===== config.mk =====
export PLATFORM = ihp-sg13g2
export DESIGN_NAME = fetch_ctrl_flat
export DESIGN_NICKNAME = d
export VERILOG_FILES = /design/src/rtl/fetch_pkg.sv /design/src/rtl/fetch_ctrl_if.sv /design/src/rtl/fetch_redirect_arb.sv /design/src/rtl/fetch_ctrl.sv /design/src/flat_wrapper.sv
export SDC_FILE = /design/constraint.sdc
export NUM_CORES = 1
export LEC_CHECK = 0
export ABC_CLOCK_PERIOD_IN_PS = 3300
export CAP_MARGIN = 0
export CELL_PAD_IN_SITES_DETAIL_PLACEMENT = 0
export CELL_PAD_IN_SITES_GLOBAL_PLACEMENT = 2
export CORE_UTILIZATION = 26
export DETAILED_ROUTE_END_ITERATION = 6
export DONT_BUFFER_PORTS = 1
export PLACE_DENSITY_LB_ADDON = 0.1
export SLEW_MARGIN = 10
export SYNTH_ARGS = -nofsm -noshare
export SYNTH_HDL_FRONTEND = slang
export SYNTH_HIERARCHICAL = 1
export SYNTH_SLANG_ARGS = --single-unit

===== constraint.sdc =====
create_clock -name clk -period 3.3 [get_ports clk]
set_clock_uncertainty 0.1 [all_clocks]
set_input_delay 0.165 -clock clk [delete_from_list [all_inputs] [get_ports clk]]
set_output_delay 0.165 -clock clk [all_outputs]
set_load 0.1 [all_outputs]

===== src/rtl/fetch_pkg.sv =====
// fetch_pkg: shared definitions for the fetch sequencing controller.
//   fetch_state_e : controller FSM states (3-bit encoding)
//   redir_src_e   : redirect source (none, execute-stage, trap)
//   src_wins()    : true when an arriving source displaces a held one
package fetch_pkg;

    typedef enum logic [2:0] {
        ST_BOOT  = 3'd0,
        ST_RUN   = 3'd1,
        ST_STALL = 3'd2,
        ST_FLUSH = 3'd3,
        ST_HALT  = 3'd4
    } fetch_state_e;

    typedef enum logic [1:0] {
        SRC_NONE = 2'd0,
        SRC_EX   = 2'd1,
        SRC_TRAP = 2'd2
    } redir_src_e;

    // A trap always displaces; an execute redirect displaces anything but a
    // held trap (newest of equal priority wins).
    function automatic logic src_wins(input redir_src_e arr, input redir_src_e held);
        return (arr == SRC_TRAP) || ((arr == SRC_EX) && (held != SRC_TRAP));
    endfunction

endpackage


===== src/rtl/fetch_ctrl_if.sv =====
// fetch_ctrl_if: handshake/control bundle between the hazard/execute/trap
// logic, fetch_ctrl and fetch_stage.
//   slave  : fetch_ctrl side (takes requests, drives fetch controls)
//   master : requester / observer side
interface fetch_ctrl_if #(
    parameter int unsigned CNT_W = 16
);
    logic              stall_req;
    logic              ex_redirect_valid;
    logic [31:0]       ex_redirect_addr;
    logic              trap_valid;
    logic [31:0]       trap_vector;
    logic              btb_hit;
    logic              btb_taken;
    logic [31:0]       btb_target;
    logic              halt_req;
    logic              pc_en;
    logic              flush;
    logic              jump_en;
    logic [31:0]       pc_jump_addr;
    logic              btb_pc_valid;
    logic              btb_pc_predictTaken;
    logic [31:0]       btb_target_pc;
    logic              halted;
    logic [CNT_W-1:0]  redirect_cnt;

    modport slave (
        input  stall_req, ex_redirect_valid, ex_redirect_addr, trap_valid,
               trap_vector, btb_hit, btb_taken, btb_target, halt_req,
        output pc_en, flush, jump_en, pc_jump_addr, btb_pc_valid,
               btb_pc_predictTaken, btb_target_pc, halted, redirect_cnt
    );

    modport master (
        output stall_req, ex_redirect_valid, ex_redirect_addr, trap_valid,
               trap_vector, btb_hit, btb_taken, btb_target, halt_req,
        input  pc_en, flush, jump_en, pc_jump_addr, btb_pc_valid,
               btb_pc_predictTaken, btb_target_pc, halted, redirect_cnt
    );
endinterface


===== src/rtl/fetch_redirect_arb.sv =====
// fetch_redirect_arb: priority select of redirect sources plus the single
// pending-redirect slot used while fetch is stalled.
//   clk, rst        : clock, async active-low reset
//   i_trap_*        : trap request and vector (highest priority)
//   i_ex_*          : execute-stage redirect request and target
//   i_pend_load     : merge this cycle's selection into the pending slot
//   i_pend_clr      : drop the pending slot (has priority over load)
//   o_arr_src/addr  : this cycle's winning arrival (combinational)
//   o_sel_src/addr  : arrival merged with the pending slot (combinational)
module fetch_redirect_arb
    import fetch_pkg::*;
(
    input  logic        clk,
    input  logic        rst,
    input  logic        i_trap_valid,
    input  logic [31:0] i_trap_vector,
    input  logic        i_ex_valid,
    input  logic [31:0] i_ex_addr,
    input  logic        i_pend_load,
    input  logic        i_pend_clr,
    output redir_src_e  o_arr_src,
    output logic [31:0] o_arr_addr,
    output redir_src_e  o_sel_src,
    output logic [31:0] o_sel_addr
);

    redir_src_e  r_pend_src;
    logic [31:0] r_pend_addr;

    always_comb begin
        o_arr_src  = SRC_NONE;
        o_arr_addr = '0;
        if (i_trap_valid) begin
            o_arr_src  = SRC_TRAP;
            o_arr_addr = i_trap_vector;
        end else if (i_ex_valid) begin
            o_arr_src  = SRC_EX;
            o_arr_addr = i_ex_addr;
        end
    end

    always_comb begin
        o_sel_src  = r_pend_src;
        o_sel_addr = r_pend_addr;
        if (src_wins(o_arr_src, r_pend_src)) begin
            o_sel_src  = o_arr_src;
            o_sel_addr = o_arr_addr;
        end
    end

    always_ff @(posedge clk or negedge rst) begin
        if (!rst) begin
            r_pend_src  <= SRC_NONE;
            r_pend_addr <= '0;
        end else if (i_pend_clr) begin
            r_pend_src  <= SRC_NONE;
            r_pend_addr <= '0;
        end else if (i_pend_load) begin
            r_pend_src  <= o_sel_src;
            r_pend_addr <= o_sel_addr;
        end
    end

endmodule


===== src/rtl/fetch_ctrl.sv =====
// fetch_ctrl: sequencing controller for fetch_stage. Holds fetch through
// boot, stalls, flush drain and halt; arbitrates trap / execute redirects;
// gates BTB predictions; counts accepted redirects (saturating).
//   clk, rst : clock, async active-low reset
//   bus      : fetch_ctrl_if.slave (requests in, fetch controls out)
// pc_en, flush, jump_en, pc_jump_addr and halted are registered; only the
// BTB gating is combinational from inputs.
module fetch_ctrl
    import fetch_pkg::*;
#(
    parameter int unsigned BOOT_DELAY   = 4,
    parameter int unsigned FLUSH_CYCLES = 2,
    parameter int unsigned CNT_W        = 16
) (
    input  logic        clk,
    input  logic        rst,
    fetch_ctrl_if.slave bus
);

    localparam int unsigned BOOT_W  = $clog2(BOOT_DELAY + 1);
    localparam int unsigned FLUSH_W = (FLUSH_CYCLES > 1) ? $clog2(FLUSH_CYCLES) : 1;
    localparam logic [BOOT_W-1:0]  BOOT_LAST  = BOOT_W'(BOOT_DELAY);
    localparam logic [FLUSH_W-1:0] FLUSH_LAST = FLUSH_W'(FLUSH_CYCLES - 1);

    fetch_state_e       r_state, w_state_nx;
    logic [BOOT_W-1:0]  r_boot_cnt, w_boot_nx;
    logic [FLUSH_W-1:0] r_flush_cnt, w_flush_nx;
    logic               r_pc_en, r_flush, r_jump_en, r_halted;
    logic [31:0]        r_pc_jump_addr;
    logic [CNT_W-1:0]   r_cnt;

    logic               w_jump;
    logic [31:0]        w_jump_addr;
    logic               w_pend_load, w_pend_clr;
    redir_src_e         w_arr_src, w_sel_src;
    logic [31:0]        w_arr_addr, w_sel_addr;

    fetch_redirect_arb u_arb (
        .clk           (clk),
        .rst           (rst),
        .i_trap_valid  (bus.trap_valid),
        .i_trap_vector (bus.trap_vector),
        .i_ex_valid    (bus.ex_redirect_valid),
        .i_ex_addr     (bus.ex_redirect_addr),
        .i_pend_load   (w_pend_load),
        .i_pend_clr    (w_pend_clr),
        .o_arr_src     (w_arr_src),
        .o_arr_addr    (w_arr_addr),
        .o_sel_src     (w_sel_src),
        .o_sel_addr    (w_sel_addr)
    );

    // w_jump marks an accepted redirect: load target, (re)start the flush.
    always_comb begin
        w_state_nx  = r_state;
        w_boot_nx   = r_boot_cnt;
        w_flush_nx  = r_flush_cnt;
        w_jump      = 1'b0;
        w_pend_load = 1'b0;
        w_pend_clr  = 1'b0;
        unique case (r_state)
            ST_BOOT: begin
                if (r_boot_cnt == BOOT_LAST) w_state_nx = ST_RUN;
                else                         w_boot_nx  = r_boot_cnt + BOOT_W'(1);
            end
            ST_RUN: begin
                if (w_arr_src != SRC_NONE) w_jump     = 1'b1;
                else if (bus.stall_req)    w_state_nx = ST_STALL;
                else if (bus.halt_req)     w_state_nx = ST_HALT;
            end
            ST_STALL: begin
                // An arrival in the release cycle merges with the slot
                // before the exit decision.
                if (bus.stall_req) begin
                    w_pend_load = 1'b1;
                end else begin
                    w_pend_clr = 1'b1;
                    if (w_sel_src != SRC_NONE) w_jump     = 1'b1;
                    else                       w_state_nx = ST_RUN;
                end
            end
            ST_FLUSH: begin
                if (w_arr_src != SRC_NONE) w_jump = 1'b1;
                else if (r_flush_cnt == '0)
                    w_state_nx = bus.halt_req ? ST_HALT : ST_RUN;
                else
                    w_flush_nx = r_flush_cnt - FLUSH_W'(1);
            end
            ST_HALT: begin
                if (w_arr_src == SRC_TRAP) w_jump     = 1'b1;
                else if (!bus.halt_req)    w_state_nx = ST_RUN;
            end
            default: w_state_nx = ST_BOOT;
        endcase
        w_jump_addr = (r_state == ST_STALL) ? w_sel_addr : w_arr_addr;
        if (w_jump) begin
            w_state_nx = ST_FLUSH;
            w_flush_nx = FLUSH_LAST;
        end
    end

    always_ff @(posedge clk or negedge rst) begin
        if (!rst) begin
            r_state     <= ST_BOOT;
            r_boot_cnt  <= '0;
            r_flush_cnt <= '0;
        end else begin
            r_state     <= w_state_nx;
            r_boot_cnt  <= w_boot_nx;
            r_flush_cnt <= w_flush_nx;
        end
    end

    // Outputs are registered from the next state so they line up with it.
    always_ff @(posedge clk or negedge rst) begin
        if (!rst) begin
            r_pc_en        <= 1'b0;
            r_flush        <= 1'b0;
            r_jump_en      <= 1'b0;
            r_halted       <= 1'b0;
            r_pc_jump_addr <= '0;
            r_cnt          <= '0;
        end else begin
            r_pc_en   <= (w_state_nx == ST_RUN) || w_jump;
            r_flush   <= (w_state_nx == ST_FLUSH);
            r_jump_en <= w_jump;
            r_halted  <= (w_state_nx == ST_HALT);
            if (w_jump) r_pc_jump_addr <= w_jump_addr;
            if (w_jump && (r_cnt != '1)) r_cnt <= r_cnt + CNT_W'(1);
        end
    end

    assign bus.pc_en               = r_pc_en;
    assign bus.flush               = r_flush;
    assign bus.jump_en             = r_jump_en;
    assign bus.pc_jump_addr        = r_pc_jump_addr;
    assign bus.halted              = r_halted;
    assign bus.redirect_cnt        = r_cnt;
    assign bus.btb_pc_valid        = bus.btb_hit & (r_state == ST_RUN) & ~bus.stall_req
                                     & ~bus.trap_valid & ~bus.ex_redirect_valid;
    assign bus.btb_pc_predictTaken = bus.btb_pc_valid & bus.btb_taken;
    assign bus.btb_target_pc       = bus.btb_target;

endmodule


===== src/flat_wrapper.sv =====
// flat-port wrapper written by rule: the top's interface ports become plain ports
module fetch_ctrl_flat import fetch_pkg::*;
#(
    parameter int unsigned BOOT_DELAY   = 4,
    parameter int unsigned FLUSH_CYCLES = 2,
    parameter int unsigned CNT_W        = 16
)
  (clk, rst, bus_stall_req, bus_ex_redirect_valid, bus_ex_redirect_addr, bus_trap_valid, bus_trap_vector, bus_btb_hit, bus_btb_taken, bus_btb_target, bus_halt_req, bus_pc_en, bus_flush, bus_jump_en, bus_pc_jump_addr, bus_btb_pc_valid, bus_btb_pc_predictTaken, bus_btb_target_pc, bus_halted, bus_redirect_cnt);
  fetch_ctrl_if #(.CNT_W(CNT_W)) bus_i ();
  input  logic clk;
  input  logic rst;
  input wire logic [$bits(bus_i.stall_req)-1:0] bus_stall_req;
  input wire logic [$bits(bus_i.ex_redirect_valid)-1:0] bus_ex_redirect_valid;
  input wire logic [$bits(bus_i.ex_redirect_addr)-1:0] bus_ex_redirect_addr;
  input wire logic [$bits(bus_i.trap_valid)-1:0] bus_trap_valid;
  input wire logic [$bits(bus_i.trap_vector)-1:0] bus_trap_vector;
  input wire logic [$bits(bus_i.btb_hit)-1:0] bus_btb_hit;
  input wire logic [$bits(bus_i.btb_taken)-1:0] bus_btb_taken;
  input wire logic [$bits(bus_i.btb_target)-1:0] bus_btb_target;
  input wire logic [$bits(bus_i.halt_req)-1:0] bus_halt_req;
  output wire logic [$bits(bus_i.pc_en)-1:0] bus_pc_en;
  output wire logic [$bits(bus_i.flush)-1:0] bus_flush;
  output wire logic [$bits(bus_i.jump_en)-1:0] bus_jump_en;
  output wire logic [$bits(bus_i.pc_jump_addr)-1:0] bus_pc_jump_addr;
  output wire logic [$bits(bus_i.btb_pc_valid)-1:0] bus_btb_pc_valid;
  output wire logic [$bits(bus_i.btb_pc_predictTaken)-1:0] bus_btb_pc_predictTaken;
  output wire logic [$bits(bus_i.btb_target_pc)-1:0] bus_btb_target_pc;
  output wire logic [$bits(bus_i.halted)-1:0] bus_halted;
  output wire logic [$bits(bus_i.redirect_cnt)-1:0] bus_redirect_cnt;
  assign bus_i.stall_req = bus_stall_req;
  assign bus_i.ex_redirect_valid = bus_ex_redirect_valid;
  assign bus_i.ex_redirect_addr = bus_ex_redirect_addr;
  assign bus_i.trap_valid = bus_trap_valid;
  assign bus_i.trap_vector = bus_trap_vector;
  assign bus_i.btb_hit = bus_btb_hit;
  assign bus_i.btb_taken = bus_btb_taken;
  assign bus_i.btb_target = bus_btb_target;
  assign bus_i.halt_req = bus_halt_req;
  assign bus_pc_en = bus_i.pc_en;
  assign bus_flush = bus_i.flush;
  assign bus_jump_en = bus_i.jump_en;
  assign bus_pc_jump_addr = bus_i.pc_jump_addr;
  assign bus_btb_pc_valid = bus_i.btb_pc_valid;
  assign bus_btb_pc_predictTaken = bus_i.btb_pc_predictTaken;
  assign bus_btb_target_pc = bus_i.btb_target_pc;
  assign bus_halted = bus_i.halted;
  assign bus_redirect_cnt = bus_i.redirect_cnt;
  fetch_ctrl #(.BOOT_DELAY(BOOT_DELAY), .FLUSH_CYCLES(FLUSH_CYCLES), .CNT_W(CNT_W)) u_core (.clk(clk), .rst(rst), .bus(bus_i));
endmodule

==> results of run 1 <==
-- per-layer routing --
metal   up-vias  global-route usage  routed length (um)
Metal1     2154                   -                   -
Metal2     1910               0.132               12000
Metal3       20              0.0942               11000
Metal4        0            0.000964                 110
Metal5        -                   0                   0
-- cells in the final DEF (no fill, tap or decap) --
cell / netlist / layout
sg13g2_nand2b_1: 6 / 6
sg13g2_nor2_2: 1 / 1
sg13g2_nand4_1: 12 / 12
sg13g2_inv_1: 41 / 45
sg13g2_nor3_1: 6 / 6
sg13g2_and2_2: 1 / 1
sg13g2_a22oi_1: 2 / 2
sg13g2_xnor2_1: 11 / 11
sg13g2_nand3_1: 9 / 9
sg13g2_nor2b_1: 3 / 3
sg13g2_or3_1: 1 / 1
sg13g2_nand2_2: 2 / 2
sg13g2_buf_8: 10 / 1
sg13g2_and4_1: 5 / 5
sg13g2_mux2_1: 99 / 99
sg13g2_o21ai_1: 10 / 10
sg13g2_and2_1: 43 / 43
sg13g2_nor2_1: 42 / 42
sg13g2_nor4_1: 2 / 2
sg13g2_buf_1: 48 / 50
sg13g2_a21oi_1: 6 / 6
sg13g2_nor2b_2: 1 / 1
sg13g2_buf_2: 10 / 2
sg13g2_nand2_1: 44 / 44
sg13g2_a21o_1: 5 / 5
sg13g2_nand3b_1: 32 / 32
sg13g2_or2_1: 2 / 2
sg13g2_dfrbpq_1: 92 / 92
sg13g2_a221oi_1: 33 / 33
sg13g2_dlygate4sd3_1: 0 / 49
sg13g2_buf_16: 1 / 16
-- power groups by stage --
stage               registers (uW)  logic (uW)  clock network, uW
detailed placement            3190        1100                  0
global placement              3200        1090                  0
floorplan                     3070        1110                  0
global route                  3210        1270               1170
finish                        3150        1140               1090
CTS                           3180        1140               1120
-- final timing paths --
path	cells past startpoint	slack [ns]	end
min in group asynchronous	1	0.37	u_core/u_arb/r_pend_src[1]
worst min register to register	1	0.19	u_core/r_boot_cnt[2]
worst max register to register	9	1.0	u_core/u_arb/r_pend_addr[12]
worst min-delay path	3	0.003	u_core/u_arb/r_pend_src[0]
worst max-delay path	9	1.0	u_core/u_arb/r_pend_addr[12]
max in group asynchronous	4	2.07	u_core/bus.jump_en
-- worst max-delay path: stages (launching register included) --
cell             delay (ns)
sg13g2_dfrbpq_1        0.45
sg13g2_nor2_1          0.23
sg13g2_nand2_2         0.18
sg13g2_nor2_1          0.21
sg13g2_and2_1          0.24
sg13g2_buf_1           0.19
sg13g2_buf_1           0.17
sg13g2_buf_1           0.19
sg13g2_nor2_1          0.07
sg13g2_a221oi_1        0.13
-- cells by family after synthesis --
group | synth area share
buf+inv | 0.102
compound gates | 0.0699
mux | 0.177
simple gates | 0.192
flops | 0.444
xor+xnor | 0.0157
-- state kept, by name, indices dropped and copies added, names as in the netlist --
signal,count
u_core/r_flush_cnt,1
u_core/r_state,2
u_core/bus.halted,1
u_core/u_arb/r_pend_addr,32
u_core/u_arb/r_pend_src,2
u_core/bus.redirect_cnt,16
u_core/bus.pc_en,1
u_core/r_boot_cnt,3
u_core/bus.flush,1
u_core/bus.jump_en,1
u_core/bus.pc_jump_addr,32
-- stage by stage --
step / util / instances / worst slack, ns / instance area [sq um]
after floorplan: - / 586 / 0.504 / 10200
after global placement: 0.253 / 549 / 1.07 / 9630
after detailed placement: 0.253 / 549 / 0.921 / 9630
after CTS: 0.288 / 604 / 0.909 / 11000
after global routing: 0.297 / 633 / 0.745 / 11300
final: 0.297 / 633 / 0.996 / 11300
-- cell type report --
cell class | instances | area [sq um] | area share
multi-input cells | 378 | 4620 | 0.409
clock buffers | 17 | 749 | 0.0663
inverters | 41 | 223 | 0.0198
flip-flops and latches | 92 | 4510 | 0.399
repair buffers | 101 | 1180 | 0.105
clock inverters | 4 | 21.8 | 0.00193
==> metrics.md, run 1 <==
| Metric | Value |
|---|---|
| Outcome | `finished with violations` |
| Violated checks | `max-fanout violations` |
| Setup violation total in the final timing report | `0` |
| Endpoint required time on the critical path | `3.36 ns` |
| Area of the core region | `roughly 38,000 sq um` |
| Primary flip-flop cell chosen by synthesis mapping | `sg13g2_dfrbpq_1` |
| Count of nets left with antenna violations after detail routing | `0` |
| First-pass GRT wire length | `33,600 um` |
| Highest clock rate | `~430 MHz` |
| Ys Warns | `5` |
| Grt ovf | `0` |
| Number of clock buffers inserted by TritonCTS | `17` |
| Post-Syn Area | `10,200 sq um` |
| Area overhead of the layout relative to synthesis | `11.3%` |
| Share of cells above drive strength 1 | `0.0379` |
| Unrepaired setup endpoints after global routing | `no` |
| Worst-margin pin slew | `0.561 ns` |
| H-tree depth reported by CTS | `4` |
| Net Sw Frac | `0.346` |
| Overall Power | `5390 uW` |
| Biggest area consumer among synthesized cells | `sg13g2_dfrbpq_1` |
| Final wirelength | `23,100 um` |
| HPWL after detailed placement | `~16,000 um` |
| Detailed-route via count | `4,084` |
| Remaining max-slew budget at the tightest pin | `0.776` |
| FF+latch count, synth | `a little over 90` |
| CTS root buf | `sg13g2_buf_8` |
| Nets | `735` |
| Number of antenna violations at the first check in global routing | `0` |
| Fin crit share | `0.698` |
| Top-area cell type share of the netlist area | `0.444` |
| Die outline area | `54,100 sq um` |
| Clk Latency, worst-skew pair | `0.31 ns` |
| Most instantiated library cell after synthesis | `sg13g2_mux2_1` |
| Setup_tns | `0 ns` |
| All-Layer GR Usage | `0.0558` |
| Hold Violations, Final | `0` |
| Hold path startpoint | `bus_ex_redirect_valid` |
| Worst setup startpoint | `u_core/bus.halted` |
| Number of standard-cell rows in the floorplan | `51` |
| Internal power | `3520 uW` |
| Count of input and output buffers | `0` |
| Worst EP arrival | `about 2.4 ns` |
| Post-Synthesis Net Count | `690` |
| Number of iterations in the first detailed-routing pass | `4` |
| Hold buffer count at CTS | `34` |
| Initial Util | `0.267` |
| Launch instance of the worst register-to-register path | `u_core/bus.halted` |
| Worst min path class | `in2reg` |
| Sinks on Clock Net | `92` |
| CTS tree | `done` |
| Post-Route Hold Slack | `0.00309 ns` |
| Total I/O pin count | `190` |
| Sequential-to-total area share from yosys stat | `0.444` |
| Post-cts resize count | `0` |
| Most area-consuming cells after synthesis | `sg13g2_dfrbpq_1, sg13g2_mux2_1, sg13g2_a221oi_1` |
| Via count of the first global-routing pass | `4,380` |
| DRC violation count after routing | `0` |
| Average via count per standard cell | `6.45` |
| Share of total power in sequential cells | `0.586` |
| Switching power total | `1860 uW` |
| Drt first-iter violations | `between 150 and 200` |
| Largest net degree at the start of global routing | `77` |
| Number of max-fanout violations in the final report | `1` |
| Type of origin of the critical path | `flop` |
| Pwr per Cell Area | `477 nW/um^2` |
| Leakage power figure | `approximately 1.7 uW` |
| Clock-pin transition on the worst setup and hold timing paths | `around 0.03 ns` |
| Top cells by instance count after synthesis | `sg13g2_mux2_1, sg13g2_dfrbpq_1, sg13g2_buf_1` |
| Final critical-path required period | `2.30 ns` |
| Horizontal extent of the die | `around 230 um` |
| Comb pwr share | `0.212` |
| Setup bufs post-CTS | `0` |
| Top fanout value on the critical path | `8` |
| Die height | `233 um` |
| Cell count after synthesis | `586` |
| Fillers | `2,542` |
| Average routed wire per standard cell | `36.4 um` |
| Inserted tap cell count | `0` |
| Syn Area/Cell | `~17 sq um` |
| Max-cap check violation count | `0` |
| Number of unique standard cell types used by synthesis | `31` |
| Setup crit end kind | `flop` |
| RePlAce Congestion | `0.532` |
| Maximum number of buffers from clock root to sink | `2` |
| Type of the setup path with the least slack | `reg2reg` |
| VDD IR max | `5.48 mV` |
| Power share of the clock group | `0.203` |
| Number of max-slew violations in the final report | `0` |
| Diodes inserted | `0` |
Note: power is estimated with default switching activity, not from simulation.
==> run 2: changes to the inputs <==
--- a/config.mk
+++ b/config.mk
@@ -5,7 +5,7 @@
 export SDC_FILE = /design/constraint.sdc
 export NUM_CORES = 1
 export LEC_CHECK = 0
-export ABC_CLOCK_PERIOD_IN_PS = 3300
+export ABC_CLOCK_PERIOD_IN_PS = 2000
 export CAP_MARGIN = 0
 export CELL_PAD_IN_SITES_DETAIL_PLACEMENT = 0
 export CELL_PAD_IN_SITES_GLOBAL_PLACEMENT = 2
==> constraint.sdc (replaced) <==
create_clock -name clk -period 2 [get_ports clk]
set_clock_uncertainty 0.1 [all_clocks]
set_input_delay 0.1 -clock clk [delete_from_list [all_inputs] [get_ports clk]]
set_output_delay 0.1 -clock clk [all_outputs]
set_load 0.1 [all_outputs]
==> run 2 against run 1 <==
Effect of this change: the flow finishes with violations (negative hold slack, max-fanout violations); clock power is 65% higher; core utilization is 1.4 points higher; combinational power is 96% higher; cell count is 4.7% higher; die area stayed put; worst hold slack worse by 0.013 ns; clock-buffer cell count stayed put; sequential cell count stayed put; critical path depth is 1 lower; first-iteration DRC count is 6.5% higher; non-clock buffer count is 30 higher; critical path type unchanged; routed wire length is 0.93% higher.
==> metrics.md, run 2 (synthesis gave the netlist of run 1 again) <==
| Metric | Value |
|---|---|
| Outcome | `finished with violations` |
| Violated checks | `negative hold slack, max-fanout violations` |
| Area of the core region | `38,000 sq um (unchanged)` |
| Via count of the first global-routing pass | `4,713 (+7.6%)` |
| CTS root buf | `sg13g2_buf_8` |
| Number of instances on the worst hold path | `3 (unchanged)` |
| Endpoint required time on the critical path | `2.07 ns (-1.29 ns)` |
| Sinks on Clock Net | `92 (unchanged)` |
| CP dominant cell by count | `sg13g2_nor2_1` |
| Drt first-iter violations | `164 (+6.5%)` |
| Number of clock buffers inserted by TritonCTS | `17 (unchanged)` |
| Number of iterations in the first detailed-routing pass | `4 (unchanged)` |
| Grt ovf | `0 (unchanged)` |
| Total I/O pin count | `190 (unchanged)` |
| Worst-margin pin slew | `0.762 ns (+0.202 ns)` |
| Max-cap check violation count | `0 (unchanged)` |
| Clk Latency, worst-skew pair | `0.30 ns (about the same)` |
| Pwr per Cell Area | `760 nW/um^2 (+59%)` |
| Worst-path cell with the longest stage delay | `sg13g2_dfrbpq_1` |
| Setup crit end kind | `flop` |
| Most frequent standard cell in the layout excluding fill and tap cells | `sg13g2_mux2_1` |
| Setup bufs post-CTS | `0 (unchanged)` |
| Final wirelength | `23,300 um (+0.93%)` |
| Area overhead of the layout relative to synthesis | `16.4%` |
| Remaining max-slew budget at the tightest pin | `0.696 (-0.0804)` |
| Average routed wire per standard cell | `35.1 um (-3.6%)` |
| Setup_tns | `0 ns (unchanged)` |
| H-tree depth reported by CTS | `4 (unchanged)` |
| Nets | `765 (+4.1%)` |
| Horizontal extent of the die | `233 um (unchanged)` |
| Final standard cell count with taps included and fillers excluded | `663 (+4.7%)` |
| Worst path buffer plus inverter count | `2 (-1)` |
| Worst EP arrival | `1.85 ns (-0.52 ns)` |
| Type of the setup path with the least slack | `reg2reg` |
| CP Cell Sequence | `nor2_1 -> nand2_2 -> nor2_1 -> and2_1 -> a21o_1 -> buf_1 -> buf_2 -> a221oi_1` |
| Hold Violations, Final | `1 (+1)` |
| Top library cells by usage in the layout, fill and taps aside | `sg13g2_mux2_1, sg13g2_dfrbpq_1, sg13g2_dlygate4sd3_1` |
| Maximum number of buffers from clock root to sink | `2 (unchanged)` |
| Leakage power figure | `1.71 uW (-1.2%)` |
| Count of input and output buffers | `0 (unchanged)` |
| First-pass GRT wire length | `34,800 um (+3.7%)` |
| Number of max-fanout violations in the final report | `3 (+2)` |
| Die height | `233 um (unchanged)` |
| Post-Route Hold Slack | `-0.00992 ns (-0.0130 ns)` |
| Worst-case reg-to-reg path depth | `8 (-1)` |
| Average via count per standard cell | `6.38 (-1.0%)` |
| Worst min path class | `in2reg` |
| Launch instance of the worst register-to-register path | `u_core/r_state[0]` |
| Largest net degree at the start of global routing | `93 (+21%)` |
| Detailed-route via count | `4,233 (+3.6%)` |
| Number of antenna violations at the first check in global routing | `0 (unchanged)` |
| Initial Util | `0.267 (unchanged)` |
| DRC violation count after routing | `0 (unchanged)` |
| Timing endpoint of the critical path | `u_core/u_arb/r_pend_addr[13]` |
| RePlAce Congestion | `0.519 (-2.4%)` |
| Reg-to-reg slack, setup | `0.21 ns (-0.78 ns)` |
| Setup violation total in the final timing report | `0 (unchanged)` |
| Final critical-path required period | `1.79 ns (-0.518 ns)` |
| Number of cells after detailed placement | `567 (+3.3%)` |
| Diodes inserted | `0 (unchanged)` |
| Inserted tap cell count | `0 (unchanged)` |
| HPWL after detailed placement | `16,500 um (+3.0%)` |
| Die outline area | `54,100 sq um (unchanged)` |
| Metal2 Routed Length | `12,100 um (+1.1%)` |
| Highest clock rate | `560 MHz (+29%)` |
| CTS tree | `done` |
| Worst path max stage delay | `0.21 ns (-0.24 ns)` |
| VDD IR max | `6.10 mV (+11%)` |
| Share of cells above drive strength 1 | `0.0468 (+0.00884)` |
| Sum of Metal3 wire segment lengths after detailed routing | `11,000 um (+0.47%)` |
| Top fanout value on the critical path | `8 (unchanged)` |
| Worst path top cell family by delay | `simple AND/OR/NAND/NOR gates` |
| Number of standard-cell rows in the floorplan | `51 (unchanged)` |
| Instance count on the critical path | `8 (-1)` |
| Worst setup startpoint | `u_core/r_state[0]` |
| Capture instance of the worst register-to-register path | `u_core/u_arb/r_pend_addr[13]` |
| Type of origin of the critical path | `flop` |
| Metal4 routed WL | `141 um (+28%)` |
| Unrepaired setup endpoints after global routing | `no` |
| Count of nets left with antenna violations after detail routing | `0 (unchanged)` |
| Fin crit share | `0.893 (+0.195)` |
| Clock-pin transition on the worst setup and hold timing paths | `0.03 ns (about the same)` |
| All-Layer GR Usage | `0.0573 (+0.00151)` |
| Number of max-slew violations in the final report | `0 (unchanged)` |
==> run 2: worst register-to-register path, stage by stage, from the launching register on <==
cell and delay [ns]:
sg13g2_dfrbpq_1 0.21, sg13g2_nor2_1 0.14, sg13g2_nand2_2 0.16, sg13g2_nor2_1 0.21, sg13g2_and2_1 0.20, sg13g2_a21o_1 0.20
sg13g2_buf_1 0.16, sg13g2_buf_2 0.15, sg13g2_a221oi_1 0.11
==> run 2: worst min-delay path by stage <==
stage,start,end,slack [ns]
final,bus_trap_valid,u_core/r_state[1],-0.01
after floorplan,rst,u_core/bus.flush,0.1
after detailed placement,bus_btb_target[16],bus_btb_target_pc[16],0.10
after global routing,bus_trap_valid,u_core/r_state[1],0.02
after CTS,rst,u_core/bus.pc_jump_addr[11],-0.15
after global placement,bus_btb_target[16],bus_btb_target_pc[16],0.10
==> run 2: per-stage QoR <==
stage / cell area [sq um] / setup slack (ns) / utilization / power [uW]
final: 11800 / 0.214 / 0.311 / 8980
after CTS: 11700 / 0.194 / 0.309 / 9070
after floorplan: 10200 / 0.135 / - / 6900
after global placement: 9790 / 0.304 / 0.257 / 7110
after global routing: 11800 / 0.0337 / 0.311 / 9400
after detailed placement: 9790 / 0.202 / 0.257 / 7120
==> run 2: power by group <==
group          internal, uW  total [uW]  switching, uW
clock network          1200        1800            592
registers              3540        4950           1410
logic                  1130        2230           1090
==> run 2: per-layer routing <==
metal   vias up  track usage  share of wire
Metal1     2207            -              -
Metal2     1992        0.134           0.52
Metal3       34       0.0974           0.47
Metal4        0      0.00145         0.0061
Metal5        -            0              0
==> run 2: cell type report <==
| class | instances | area [sq um] |
|---|---|---|
| fillers | 2507 | 26200 |
| multi-input cells | 378 | 4630 |
| flip-flops and latches | 92 | 4510 |
| repair buffers | 131 | 1680 |
| clock buffers | 17 | 749 |
| inverters | 41 | 223 |
| clock inverters | 4 | 21.8 |
==> run 2: repair_timing <==
| item | CTS | global route |
|---|---|---|
| hold buffers | 72 | 3 |
| resized for setup | 0 | 0 |
| hold endpoints to repair | 131 | 26 |
==> run 3: changes to the inputs <==
--- a/config.mk
+++ b/config.mk
@@ -9,6 +9,7 @@
 export CAP_MARGIN = 0
 export CELL_PAD_IN_SITES_DETAIL_PLACEMENT = 0
 export CELL_PAD_IN_SITES_GLOBAL_PLACEMENT = 2
+export CORE_MARGIN = 20
 export CORE_UTILIZATION = 26
 export DETAILED_ROUTE_END_ITERATION = 6
 export DONT_BUFFER_PORTS = 1
@@ -16,5 +17,4 @@
 export SLEW_MARGIN = 10
 export SYNTH_ARGS = -nofsm -noshare
 export SYNTH_HDL_FRONTEND = slang
-export SYNTH_HIERARCHICAL = 1
 export SYNTH_SLANG_ARGS = --single-unit
==> run 3 against run 2 <==
Effect of this change: largest power group unchanged; sequential share of layout area rose by 3.8 points; combinational power shrank 46%; core utilization increased by 2.2 points; the flow finishes with violations (max-fanout violations); first-iteration DRC count down 15%; cell count decreased by 9.0%; area after synthesis shrank 15%; total power fell by 19%; die area is 8.5% lower.
==> metrics.md, run 3 <==
| Metric | Value |
|---|---|
| Outcome | `finished with violations` |
| Violated checks | `max-fanout violations` |
| Share of cells above drive strength 1 | `0.109 (+0.0627)` |
| Worst path max stage delay | `0.41 ns (+0.20 ns)` |
| Post-Syn Area | `8660 sq um (-15%)` |
| Count of nets left with antenna violations after detail routing | `0 (unchanged)` |
| Metal4 GRT Util | `0.000538 (-0.000908)` |
| Most congested layer reported by global routing | `Metal2` |
| Area of the multi-input gates | `3290 sq um (-29%)` |
| Detailed-route via count | `3,712 (-12%)` |
| Post-cts resize count | `0 (unchanged)` |
| Horizontal extent of the die | `222 um (-4.4%)` |
| Net Sw Frac | `0.307 (-0.0380)` |
| Type of origin of the critical path | `primary input` |
| Die height | `222 um (-4.4%)` |
| Metal2 Resource Use GR | `0.131 (-0.00322)` |
| Endpoint required time on the critical path | `2.08 ns (about the same)` |
| Number of max-fanout violations in the final report | `2 (-1)` |
| Count of input and output buffers | `0 (unchanged)` |
| Syn Area/Cell | `17.4 sq um (+0.32%)` |
| Most frequent standard cell in the layout excluding fill and tap cells | `sg13g2_dfrbpq_1` |
| Setup bufs post-CTS | `0 (unchanged)` |
| Final standard cell count with taps included and fillers excluded | `603 (-9.0%)` |
| RePlAce Congestion | `0.512 (-1.3%)` |
| Sequential cell area | `4510 sq um (about the same)` |
| Fillers | `2,115 (-16%)` |
| Clock-pin transition on the worst setup and hold timing paths | `0.03 ns (about the same)` |
| Internal power | `5040 uW (-14%)` |
| Area of all placed cells without fillers | `10,800 sq um (-9.0%)` |
| Top cells by instance count after synthesis | `sg13g2_dfrbpq_1, sg13g2_buf_1, sg13g2_nand2_1` |
| CP Cell Sequence | `dlygate4sd3_1 -> buf_1 -> buf_1 -> buf_1 -> a22oi_1 -> dlygate4sd3_1 -> mux2_1 -> a21oi_2` |
| CP dominant cell by count | `sg13g2_buf_1` |
| Post-Place Cell Area | `8500 sq um (-13%)` |
| VDD IR max | `9.05 mV (+48%)` |
| Share of total power in sequential cells | `0.585 (+0.033)` |
| Grt Metal3 use | `0.0974 (about the same)` |
| Clk Latency, worst-skew pair | `0.30 ns (about the same)` |
| Power share of the clock group | `0.248 (+0.048)` |
| Maximum number of buffers from clock root to sink | `2 (unchanged)` |
| Type of the setup path with the least slack | `in2reg` |
| Worst setup startpoint | `bus_trap_valid` |
| Total I/O pin count | `190 (unchanged)` |
| Sequential-to-total area share from yosys stat | `0.521 (+0.0768)` |
| Sinks on Clock Net | `92 (unchanged)` |
| Hold path startpoint | `bus_trap_valid` |
| Ys Warns | `1 (-4)` |
| Hold buffer count at CTS | `85 (+18%)` |
| Setup crit end kind | `flop` |
| Average via count per standard cell | `6.16 (-3.6%)` |
| Worst EP arrival | `1.85 ns (about the same)` |
| Top library cells by usage in the layout, fill and taps aside | `sg13g2_dfrbpq_1, sg13g2_dlygate4sd3_1, sg13g2_buf_1` |
| Post-Route Hold Slack | `0.00771 ns (+0.0176 ns)` |
| Comb pwr share | `0.167 (-0.081)` |
| Drt first-iter violations | `139 (-15%)` |
| Area of the core region | `32,300 sq um (-15%)` |
| Post-layout utilization of the core | `0.333 (+0.0220)` |
| Worst-margin pin slew | `0.524 ns (-0.238 ns)` |
| Unrepaired setup endpoints after global routing | `no` |
| Via count of the first global-routing pass | `4,070 (-14%)` |
| Initial Util | `0.268 (+0.000866)` |
| Cell count after synthesis | `498 (-15%)` |
| HPWL after detailed placement | `14,100 um (-14%)` |
| Inserted tap cell count | `0 (unchanged)` |
| Worst min path class | `in2reg` |
| Top fanout value on the critical path | `19 (+11)` |
| Most area-consuming cells after synthesis | `sg13g2_dfrbpq_1, sg13g2_mux2_1, sg13g2_a21oi_2` |
| Nets | `705 (-7.8%)` |
| Final wirelength | `20,800 um (-11%)` |
| Post-Synthesis Net Count | `602 (-13%)` |
| Switching power total | `2230 uW (-28%)` |
| Final critical-path required period | `1.77 ns (-0.0148 ns)` |
| Number of unique standard cell types used by synthesis | `30 (-3.2%)` |
| CTS root buf | `sg13g2_buf_8` |
| FF+latch count, synth | `92 (unchanged)` |
| Max-cap check violation count | `0 (unchanged)` |
| Hold Violations, Final | `0 (-1)` |
| Worst-path cell with the longest stage delay | `sg13g2_dlygate4sd3_1` |
| Pwr per Cell Area | `676 nW/um^2 (-11%)` |
| Die outline area | `49,500 sq um (-8.5%)` |
| Number of antenna violations at the first check in global routing | `0 (unchanged)` |
| Primary flip-flop cell chosen by synthesis mapping | `sg13g2_dfrbpq_1` |
| Number of clock buffers inserted by TritonCTS | `17 (unchanged)` |
| Number of max-slew violations in the final report | `0 (unchanged)` |
| Grt ovf | `0 (unchanged)` |
| Remaining max-slew budget at the tightest pin | `0.791 (+0.0951)` |
| Largest net degree at the start of global routing | `93 (unchanged)` |
| Launch instance of the worst register-to-register path | `u_core.r_state[0]` |
| Number of cells after detailed placement | `491 (-13%)` |
| Number of standard-cell rows in the floorplan | `47 (-7.8%)` |
| Diodes inserted | `0 (unchanged)` |
| Biggest area consumer among synthesized cells | `sg13g2_dfrbpq_1` |
| DRC violation count after routing | `0 (unchanged)` |
| Top-area cell type share of the netlist area | `0.521 (+0.0768)` |
| Most instantiated library cell after synthesis | `sg13g2_dfrbpq_1` |
| Setup_tns | `0 ns (unchanged)` |
| H-tree depth reported by CTS | `4 (unchanged)` |
| Average routed wire per standard cell | `34.5 um (-1.7%)` |
| Setup violation total in the final timing report | `0 (unchanged)` |
| Number of iterations in the first detailed-routing pass | `4 (unchanged)` |
| First-pass GRT wire length | `30,400 um (-13%)` |
| Fin crit share | `0.885 (-0.00742)` |
| All-Layer GR Usage | `0.0563 (-0.000954)` |
| Worst path buffer plus inverter count | `5 (+3)` |
| Highest clock rate | `565 MHz (+0.84%)` |
| Worst path top cell family by delay | `buffers and inverters` |
| Leakage power figure | `1.42 uW (-17%)` |
| Area overhead of the layout relative to synthesis | `24.2%` |
| CTS tree | `done` |
run 3: worst paths after layout:
| check | cells after the start | slack, ns | endpoint |
|---|---|---|---|
| setup / recovery | 8 | 0.23 | u_core.bus.pc_jump_addr[30] |
| hold / removal | 3 | 0.008 | u_core.bus.pc_jump_addr[15] |
| setup reg to reg | 8 | 0.35 | u_core.bus.halted |
| hold reg to reg | 2 | 0.18 | u_core.u_arb.r_pend_addr[13] |
| max in group asynchronous | 2 | 1.28 | u_core.u_arb.r_pend_addr[19] |
| min in group asynchronous | 2 | 0.46 | u_core.bus.flush |
run 3: cell families (layout without fill, tap and decap cells):
group,after synthesis,after routing,synth area share
AOI/OAI and AO/OA,119,119,0.153
xor gates and xnor gates,15,15,0.0252
buffers and inverters,106,211,0.100
DFF,92,92,0.521
muxes,35,35,0.0734
and+or+nand+nor,131,131,0.127
run 3: metrics by stage:
step / power (uW) / setup WS [ns]
final: 7270 / 0.229
after global routing: 7580 / 0.0120
after CTS: 7310 / 0.0539
after detailed placement: 5340 / 0.386
after global placement: 5330 / 0.436
after floorplan: 5210 / 0.0235
run 3: worst register-to-register path, stage by stage (launching register included):
cell                  delay [ns]
sg13g2_dfrbpq_1             0.19
sg13g2_buf_1                0.16
sg13g2_nor2b_1              0.08
sg13g2_a22oi_1              0.14
sg13g2_nand2_1              0.11
sg13g2_buf_2                0.15
sg13g2_buf_1                0.12
sg13g2_nor3_1               0.11
sg13g2_dlygate4sd3_1        0.38
run 3: routing by layer:
layer,share of wire,wire length (um),up-vias
Metal1,-,-,1929
Metal2,0.52,10700,1757
Metal3,0.48,9940,26
Metal4,0.0058,121,0
Metal5,0,0,-
run 3: power groups by stage:
stage	Clock, uW	Combinational (uW)	Sequential [uW]
after floorplan	0	780	4430
after global placement	0	1040	4290
after detailed placement	0	1050	4290
after CTS	1850	1200	4270
after global routing	1920	1360	4310
final	1800	1210	4260
run 3: cell type report:
| class | instances | share of cell area |
|---|---|---|
| multi-input combinational | 300 | 0.306 |
| clock inverter | 4 | 0.00202 |
| inverter | 40 | 0.0202 |
| timing repair buffer | 150 | 0.183 |
| sequential | 92 | 0.419 |
| clock buffer | 17 | 0.0697 |
